--- src/rtl/seq_pkg.sv ---
// seq_pkg: state encodings, opcodes, ALU codes and instruction classes for multicycle_sequencer
package seq_pkg;
    localparam logic [2:0] ST_FETCH  = 3'd0;
    localparam logic [2:0] ST_DECODE = 3'd1;
    localparam logic [2:0] ST_EXEC   = 3'd2;
    localparam logic [2:0] ST_MEM    = 3'd3;
    localparam logic [2:0] ST_WB     = 3'd4;
    localparam logic [2:0] ST_TRAP   = 3'd7;

    localparam logic [6:0] OP_R      = 7'h33;
    localparam logic [6:0] OP_LOAD   = 7'h03;
    localparam logic [6:0] OP_STORE  = 7'h23;
    localparam logic [6:0] OP_BRANCH = 7'h63;

    localparam logic [3:0] ALU_ADD = 4'h0;
    localparam logic [3:0] ALU_SUB = 4'h8;

    typedef enum logic [1:0] {CLS_R, CLS_LOAD, CLS_STORE, CLS_BRANCH} cls_t;
endpackage

--- src/rtl/seq_decode.sv ---
// seq_decode: combinational opcode decoder, maps the IR opcode to an instruction class and legal flag
module seq_decode
    import seq_pkg::*;
(
    input  logic [6:0] opcode,
    output cls_t       cls,
    output logic       legal
);
    assign cls   = (opcode == OP_LOAD)   ? CLS_LOAD   :
                   (opcode == OP_STORE)  ? CLS_STORE  :
                   (opcode == OP_BRANCH) ? CLS_BRANCH : CLS_R;
    assign legal = (opcode == OP_R) || (opcode == OP_LOAD) ||
                   (opcode == OP_STORE) || (opcode == OP_BRANCH);
endmodule

--- src/rtl/multicycle_sequencer.sv ---
// multicycle_sequencer: FETCH/DECODE/EXEC/MEM/WB control FSM with sticky trap state.
// Optional ack timeout enabled by defining SEQ_TIMEOUT_EN.
module multicycle_sequencer
    import seq_pkg::*;
(
    input  logic        clk,
    input  logic        rst_n,
    input  logic [31:0] imem_rdata,
    output logic        imem_req,
    input  logic        imem_ack,
    output logic        dmem_req,
    output logic        dmem_we,
    input  logic        dmem_ack,
    input  logic        alu_zero,
    output logic [3:0]  alu_op,
    output logic        alu_src,
    output logic        mem_to_reg,
    output logic        ir_we,
    output logic        reg_we,
    output logic        pc_we,
    output logic        pc_src,
    output logic [2:0]  state,
    output logic        trap
);
    logic [2:0]  state_nxt;
    logic [31:0] ir;
    logic        go;
    cls_t        cls;
    logic        legal, active, is_r, is_ld, is_st, is_br, beq_ok, timeout;
    logic        unused_ir;

    seq_decode u_dec (.opcode(ir[6:0]), .cls(cls), .legal(legal));

    assign unused_ir = ^{ir[31], ir[29:15], ir[11:7]};
    assign is_r   = cls == CLS_R;
    assign is_ld  = cls == CLS_LOAD;
    assign is_st  = cls == CLS_STORE;
    assign is_br  = cls == CLS_BRANCH;
    assign beq_ok = is_br && ir[14:12] == 3'd0;
    // Operand controls derive from the stable IR, so they hold from EXEC through MEM and WB
    assign active     = state == ST_EXEC || state == ST_MEM || state == ST_WB;
    assign alu_op     = !active ? 4'h0 : is_r ? {ir[30], ir[14:12]} : is_br ? ALU_SUB : ALU_ADD;
    assign alu_src    = active && (is_ld || is_st);
    assign mem_to_reg = active && is_ld;
    assign dmem_we    = active && is_st;
    // go holds off the first fetch request until the first edge after reset release
    assign imem_req = state == ST_FETCH && go;
    assign ir_we    = imem_req && imem_ack;
    assign dmem_req = state == ST_MEM;
    assign reg_we   = state == ST_WB;
    assign pc_we    = (state == ST_EXEC && beq_ok) || (dmem_req && is_st && dmem_ack) || reg_we;
    assign pc_src   = state == ST_EXEC && beq_ok && alu_zero;
    assign trap     = state == ST_TRAP;

`ifdef SEQ_TIMEOUT_EN
    logic [3:0] wait_cnt;
    logic       waiting;
    assign waiting = (imem_req && !imem_ack) || (dmem_req && !dmem_ack);
    assign timeout = waiting && wait_cnt == 4'd14;
    always_ff @(posedge clk or negedge rst_n) begin
        if (!rst_n) wait_cnt <= 4'd0;
        else        wait_cnt <= waiting ? wait_cnt + 4'd1 : 4'd0;
    end
`else
    assign timeout = 1'b0;
`endif

    always_comb begin
        state_nxt = state;
        case (state)
            ST_FETCH:  state_nxt = ir_we ? ST_DECODE : timeout ? ST_TRAP : ST_FETCH;
            ST_DECODE: state_nxt = legal ? ST_EXEC : ST_TRAP;
            ST_EXEC:   state_nxt = is_r ? ST_WB : (is_ld || is_st) ? ST_MEM : beq_ok ? ST_FETCH : ST_TRAP;
            ST_MEM:    state_nxt = dmem_ack ? (is_st ? ST_FETCH : ST_WB) : timeout ? ST_TRAP : ST_MEM;
            ST_WB:     state_nxt = ST_FETCH;
            default:   state_nxt = ST_TRAP;
        endcase
    end

    always_ff @(posedge clk or negedge rst_n) begin
        if (!rst_n) begin
            state <= ST_FETCH;
            ir    <= 32'd0;
            go    <= 1'b0;
        end else begin
            state <= state_nxt;
            go    <= 1'b1;
            if (ir_we) ir <= imem_rdata;
        end
    end
endmodule

--- config.mk ---
export PLATFORM = asap7
export DESIGN_NAME = multicycle_sequencer
export DESIGN_NICKNAME = d
export VERILOG_FILES = /design/src/rtl/seq_pkg.sv /design/src/rtl/seq_decode.sv /design/src/rtl/multicycle_sequencer.sv
export SDC_FILE = /design/constraint.sdc
export NUM_CORES = 1
export LEC_CHECK = 0
export BUFFER_PORTS_ARGS = -buffer_cell BUFx4_ASAP7_75t_R
export CAP_MARGIN = 20
export CORE_AREA = 1 1 6.5 6.7
export CORNER = BC
export DETAILED_ROUTE_END_ITERATION = 12
export DIE_AREA = 0 0 7.5 7.7
export PLACE_DENSITY = 0.8
export SETUP_SLACK_MARGIN = 40.0
export SLEW_MARGIN = 15
export SYNTH_ARGS = -nofsm -noshare
export SYNTH_HDL_FRONTEND = slang
export SYNTH_HIERARCHICAL = 1
export SYNTH_MINIMUM_KEEP_SIZE = 0
export SYNTH_SLANG_ARGS = --single-unit
export TNS_END_PERCENT = 5
--- constraint.sdc ---
# times in ps, capacitances in fF
create_clock -name clk -period 220 [get_ports clk]
set_clock_uncertainty 15 [all_clocks]
set_input_delay 11 -clock clk [delete_from_list [all_inputs] [get_ports clk]]
set_output_delay 11 -clock clk [all_outputs]
set_load 0.5 [all_outputs]
# [Word level (Yosys, flattened, before mapping)]
# Cells that the tools add are included.
[word_totals] regBits=35 in_bits=37 out_inout_bits=17 elab_cells=50
[op_classes] eq_ne=12 mux=14 n_reduce_logical=21
[op_table] op="3-bit 2-to-1 mux" count=6
[op_table] op="3-bit one-hot mux with 5 select lines" count=1
[op_table] op="7-bit by 6-bit equality test with 1-bit output (second input constant)" count=2
[op_table] op="4-bit 2-to-1 mux" count=3
[op_table] op="1-bit logical AND" count=10
[op_table] op="1-bit logical OR" count=8
[op_table] op="7-bit by 2-bit equality test with 1-bit output (second input constant)" count=1
[op_table] op="7-bit equality test (second input constant)" count=1
[op_table] op="3-bit by 2-bit equality test with 1-bit output (second input constant)" count=2
[op_table] op="3-bit equality test (second input constant)" count=2
[op_table] op="3-bit zero test" count=2
[op_table] op="2-bit 2-to-1 mux" count=3
[op_table] op="2-bit equality test (second input constant)" count=2
[op_table] op="3-bit by 1-bit equality test with 1-bit output (second input constant)" count=1
[op_table] op="2-bit by 1-bit equality test with 1-bit output (second input constant)" count=1
[op_table] op="2-bit zero test" count=1
[op_table] op="1-bit 2-to-1 mux" count=1

# [Depth between registers and ports, before layout]
[depth] ltp_word=10 depth_mapped=7

# [By module]
# The synthesis kept the hierarchy.
[modules_own_cells] mod="multicycle_sequencer" instances=1 cells_each=94 area_per_inst_um2=12.568 seq_area_each_um2=5.686
[modules_own_cells] mod="seq_decode" instances=1 cells_each=8 area_per_inst_um2=0.846 seq_area_each_um2=0.000

# [Least setup slack after synthesis]
# No wires, ideal clock.
[synth_path] path_type="reg2reg" startpoint="register ir[5]" endpoint="register state[0]" setup_time_ps=5.7 arrival_ps=190.5 t_required_ps=199.3 slack_ps=8.8 stages_incl_launch_ff=8 n_path_buf=0 synth_period_minus_slack_ps=211.2 cell_sequence="DFFASRHQNx1 -> INVx1 -> XNOR2x1 -> AND5x1 -> AND4x1 -> NAND2x1 -> AO32x1 -> OR3x1"
[synth_between] elab_chain_len=10
[synth_rtl] item="start: declaration" line="multicycle_sequencer.sv:26" text="logic [31:0] ir;"
[synth_rtl] item="start signal: assignment" line="multicycle_sequencer.sv:88" text="if (ir_we) ir <= imem_rdata;"
[synth_rtl] item="7-bit equality test" line="seq_decode.sv:11" text="(opcode == OP_BRANCH) ? CLS_BRANCH : CLS_R;"
[synth_rtl] item="2-bit 2-to-1 mux" line="seq_decode.sv:11"
[synth_rtl] item="2-bit 2-to-1 mux" line="seq_decode.sv:10" text="(opcode == OP_STORE) ? CLS_STORE :"
[synth_rtl] item="2-bit 2-to-1 mux (*)" line="seq_decode.sv:9" text="assign cls = (opcode == OP_LOAD) ? CLS_LOAD :"
[synth_rtl] item="net cls[0]" line="multicycle_sequencer.sv:28" text="cls_t cls;"
[synth_rtl] item="2-bit equality test" line="multicycle_sequencer.sv:38" text="assign is_br = cls == CLS_BRANCH;"
[synth_rtl] item="1-bit logical AND" line="multicycle_sequencer.sv:39" text="assign beq_ok = is_br && ir[14:12] == 3'd0;"
[synth_rtl] item="3-bit 2-to-1 mux (2 in a row)" line="multicycle_sequencer.sv:73" text="ST_EXEC: state_nxt = is_r ? ST_WB : (is_ld || is_st) ? ST_MEM : beq_ok ? ST_FETCH : ST_TRAP;"
[synth_rtl] item="3-bit 2-to-1 mux (*)" line="multicycle_sequencer.sv:73"
[synth_rtl] item="3-bit one-hot mux with 5 select lines (*)" line="multicycle_sequencer.sv:70" text="case (state)"
[synth_rtl] item="net state_nxt[0]" line="multicycle_sequencer.sv:25" text="logic [2:0] state_nxt;"
[synth_rtl] item="end signal: assignment" line="multicycle_sequencer.sv:86" text="state <= state_nxt;"
[synth_rtl] item="end: declaration" line="multicycle_sequencer.sv:22" text="output logic [2:0] state,"
# Mark *: on every way through the listed nets, which the timed path passes. The rest lies on a longest branch.
# A chain may end at the register's enable or synchronous reset.

# [Worst setup path in the final report]
[layout_path] startpoint="register ir[5]" endpoint="output port pc_we"
[layout_between] elab_chain_len=9
[layout_rtl] item="7-bit equality test" line="seq_decode.sv:11"
[layout_rtl] item="2-bit 2-to-1 mux" line="seq_decode.sv:11"
[layout_rtl] item="2-bit 2-to-1 mux" line="seq_decode.sv:10"
[layout_rtl] item="2-bit 2-to-1 mux (*)" line="seq_decode.sv:9"
[layout_rtl] item="net cls[1]" line="multicycle_sequencer.sv:28"
[layout_rtl] item="2-bit equality test, on equally long branches" line="multicycle_sequencer.sv:38, multicycle_sequencer.sv:37"
[layout_rtl] item="1-bit logical AND, on equally long branches" line="multicycle_sequencer.sv:39, multicycle_sequencer.sv:51"
[layout_rtl] item="1-bit logical AND" line="multicycle_sequencer.sv:51" text="assign pc_we = (state == ST_EXEC && beq_ok) || (dmem_req && is_st && dmem_ack) || reg_we;"
[layout_rtl] item="1-bit logical OR (*) (2 in a row)" line="multicycle_sequencer.sv:51"
[layout_rtl] item="end: declaration" line="multicycle_sequencer.sv:20" text="output logic pc_we,"
# Marks and branches as above.

==> impl_metrics.env <==
export IMPL_yosys_register_bits=15
export IMPL_dieArea_um2=57.75
export IMPL_worstSetupStartpointType="register"
export IMPL_core_um2=29.45
export IMPL_tightest_slew_ps=53.85
export IMPL_ant_nets=0
export IMPL_violations="setup timing"
export IMPL_clockBufferDepth=2
export IMPL_hold_path_class="in -> reg"
export IMPL_postLayoutCoreUtil=0.7257
export IMPL_initial_core_util=0.4555
export IMPL_h_tree_depth=1
export IMPL_grt_max_degree=17
export IMPL_p_clk_frac=0.169
export IMPL_required_ps=194
export IMPL_gp_congestion=0.4724
export IMPL_path_class="reg -> out"
export IMPL_dpl_hpwl_um=204.6
export IMPL_grt_pass1_vias=1189
export IMPL_leakage_nw=13.35
export IMPL_final_nets=220
export IMPL_swShare=0.3296
export IMPL_rows=20
export IMPL_drive_gt1_frac=0.5549
export IMPL_synth_cell_area_um2=13.41
export IMPL_die_y_um=7.700
export IMPL_dr_pass1_iters=3
export IMPL_max_freq_mhz=4171
export IMPL_mostFrequentLayoutCells="BUFx2, BUFx4, TIEHIx1, DFFASRHQNx1, INVx1"
export IMPL_gr_total_overflow=0
export IMPL_route_detailed_drc=0
export IMPL_area_growth_synth_to_final_pct=59.34
export IMPL_numPortBuffers=32
export IMPL_cts_buffers_inserted=3
export IMPL_pwr_share_seq=0.371
export IMPL_period_needed_ps=239.7
export IMPL_setup_violations=8
export IMPL_die_w_um=7.500
export IMPL_clock_latency_ps=31
export IMPL_power_density_nw_per_um2=15660
export IMPL_final_setup_worst_slack_ps=-19.74
export IMPL_n_antenna_cell=0
export IMPL_totalWireLength_um=286
export IMPL_track_usage=0.06517
export IMPL_grt_pass1_wl_um=499
export IMPL_clock_tree_root_cell="BUFx2"
export IMPL_finalCritPeriodShare=1.090
export IMPL_p_sw_mw=0.1103
export IMPL_path_clk_slew_ps=19
export IMPL_synth_top_cell_by_area="DFFASRHQNx1"
export IMPL_netlist_instances=102
export IMPL_wl_per_cell_um=1.288
export IMPL_vias=1201
export IMPL_slew_headroom=0.8317
export IMPL_path_max_fanout=3
export IMPL_synth_seq_area_share=0.4239
export IMPL_ys_types=27
export IMPL_synth_area_leaders="DFFASRHQNx1, NAND2x1, AND2x2"
export IMPL_wl_m2_um=101
export IMPL_status="finished, violations left"
export IMPL_dr_wl_m4_um=26
export IMPL_dr_wl_m3_um=148
export IMPL_via_per_inst=5.410
export IMPL_syn_area_per_cell_um2=0.1315
export IMPL_drv_slew=0
export IMPL_p_int_mw=0.2244
export IMPL_power_mw=0.3348
export IMPL_hold_violations=0
export IMPL_yosysWarnings=33
export IMPL_cts_tree="done"
export IMPL_worstSetupEndpointType="primary output"
export IMPL_clock_sinks=15
export IMPL_synth_top_area_share=0.4239
export IMPL_p_comb_frac=0.460
export IMPL_final_common_cell="BUFx2"
export IMPL_fillers=142
export IMPL_rsz0062_at_grt="yes"
export IMPL_maxCapViolations=0
export IMPL_arrival_ps=214
export IMPL_peakVddDrop_v=0.008994
export IMPL_drt_iter0_drc=22
export IMPL_io_pins=54
-- cells in the mapped netlist --
| cell type | n |
|---|---|
| AO32x1 | 2 |
| NOR2x1 | 5 |
| INVx6 | 1 |
| AND4x1 | 3 |
| OR2x4 | 1 |
| AND3x1 | 5 |
| INVx1 | 16 |
| TIEHIx1 | 1 |
| BUFx12f | 1 |
| AND4x2 | 1 |
| OR3x1 | 3 |
| AO21x1 | 8 |
| AND2x2 | 8 |
| BUFx6f | 1 |
| INVx2 | 3 |
| OR4x2 | 1 |
| OR2x2 | 2 |
| OA21x2 | 5 |
| OAI21x1 | 1 |
| AOI22x1 | 1 |
| XNOR2x1 | 1 |
| AO21x2 | 2 |
| DFFASRHQNx1 | 15 |
| MAJx2 | 1 |
| AND5x1 | 2 |
| AND2x4 | 2 |
| NAND2x1 | 10 |
-- flip-flops by register name, summed over array words and instances, names as in the netlist --
name   flops
ir        11
go         1
state      3
-- final timing paths --
check	startpoint	end	slack, ps	cells after the start
setup / recovery	ir[5]	pc_we	-20	8
hold / removal	imem_rdata[2]	ir[2]	4	4
setup reg to reg	ir[5]	state[0]	8	8
hold reg to reg	ir[30]	ir[30]	36	2
max in group asynchronous	rst_n	go	171	4
min in group asynchronous	rst_n	ir[14]	7	4
-- critical path, cell delays in order (launching register included) --
cell and delay (ps):
DFFASRHQNx1 44, INVx2 11, BUFx6f 14, AND5x2 31
AND4x1 26, AND2x2 17, AND2x2 14, OR3x1 12
BUFx4f 12
-- metal layers --
| metal | vias up | global-route usage | share of wire |
|---|---|---|---|
| M7 | - | 0 | 0 |
| M6 | 0 | 0 | 0 |
| M5 | 0 | 0.01926 | 0.031 |
| M4 | 15 | 0.02261 | 0.091 |
| M3 | 71 | 0.1337 | 0.52 |
| M2 | 640 | 0.1418 | 0.35 |
| M1 | 475 | - | - |
-- layout make-up --
| type | count | area, um^2 | area share |
|---|---|---|---|
| multi-input cells | 64 | 6.707 | 0.3138 |
| repair buffers | 63 | 5.774 | 0.2701 |
| flip-flops and latches | 15 | 5.686 | 0.2660 |
| inverters | 20 | 1.050 | 0.04911 |
| well taps | 40 | 1.166 | 0.05457 |
| tie cells | 16 | 0.6998 | 0.03274 |
| clock buffers | 4 | 0.2916 | 0.01364 |
-- timing repair --
| action | CTS | global route |
|---|---|---|
| gates cloned | 0 | 0 |
| resized for setup | 8 | 3 |
| hold endpoints to repair | 28 | 0 |
| pin swaps | 15 | 4 |
| endpoints found under the setup margin | 27 | 28 |
| setup buffers | 4 | 0 |
| hold buffers | 25 | 0 |
-- cells by family (layout without fill, tap and decap cells) --
kind of cell	count (synthesis)	after routing	share of synthesized area
AOI/OAI and AO/OA	19	19	0.1424
other	1	16	0.003261
adders and majority gates	1	1	0.009783
buffers and inverters	22	87	0.1043
xor gates and xnor gates	1	1	0.01304
DFF	15	15	0.4239
and+or+nand+nor	43	43	0.3033
-- metrics by stage --
stage	TNS, ps	instance area, um^2	hold slack (ps)	instances	worst slack (ps)
floorplan	0	14.45	-20.90	117	24.95
global placement	0	18.65	5.545	189	9.542
detailed placement	0	18.65	5.630	189	8.802
CTS	-64.60	21.27	3.024	222	-19.30
global route	-129.6	21.37	3.126	222	-27.00
finish	-67.06	21.37	3.958	222	-19.74
-- power by group through the flow --
stage | Clock (mW) | Combinational [mW] | Sequential (mW)
2_1_floorplan | 0 | 0.0934 | 0.124
3_3_place_gp | 0 | 0.136 | 0.126
3_5_place_dp | 0 | 0.137 | 0.127
4_1_cts | 0.0572 | 0.153 | 0.124
5_1_grt | 0.0605 | 0.161 | 0.125
6_report | 0.0565 | 0.154 | 0.124
(Power assumes the default switching activity.)
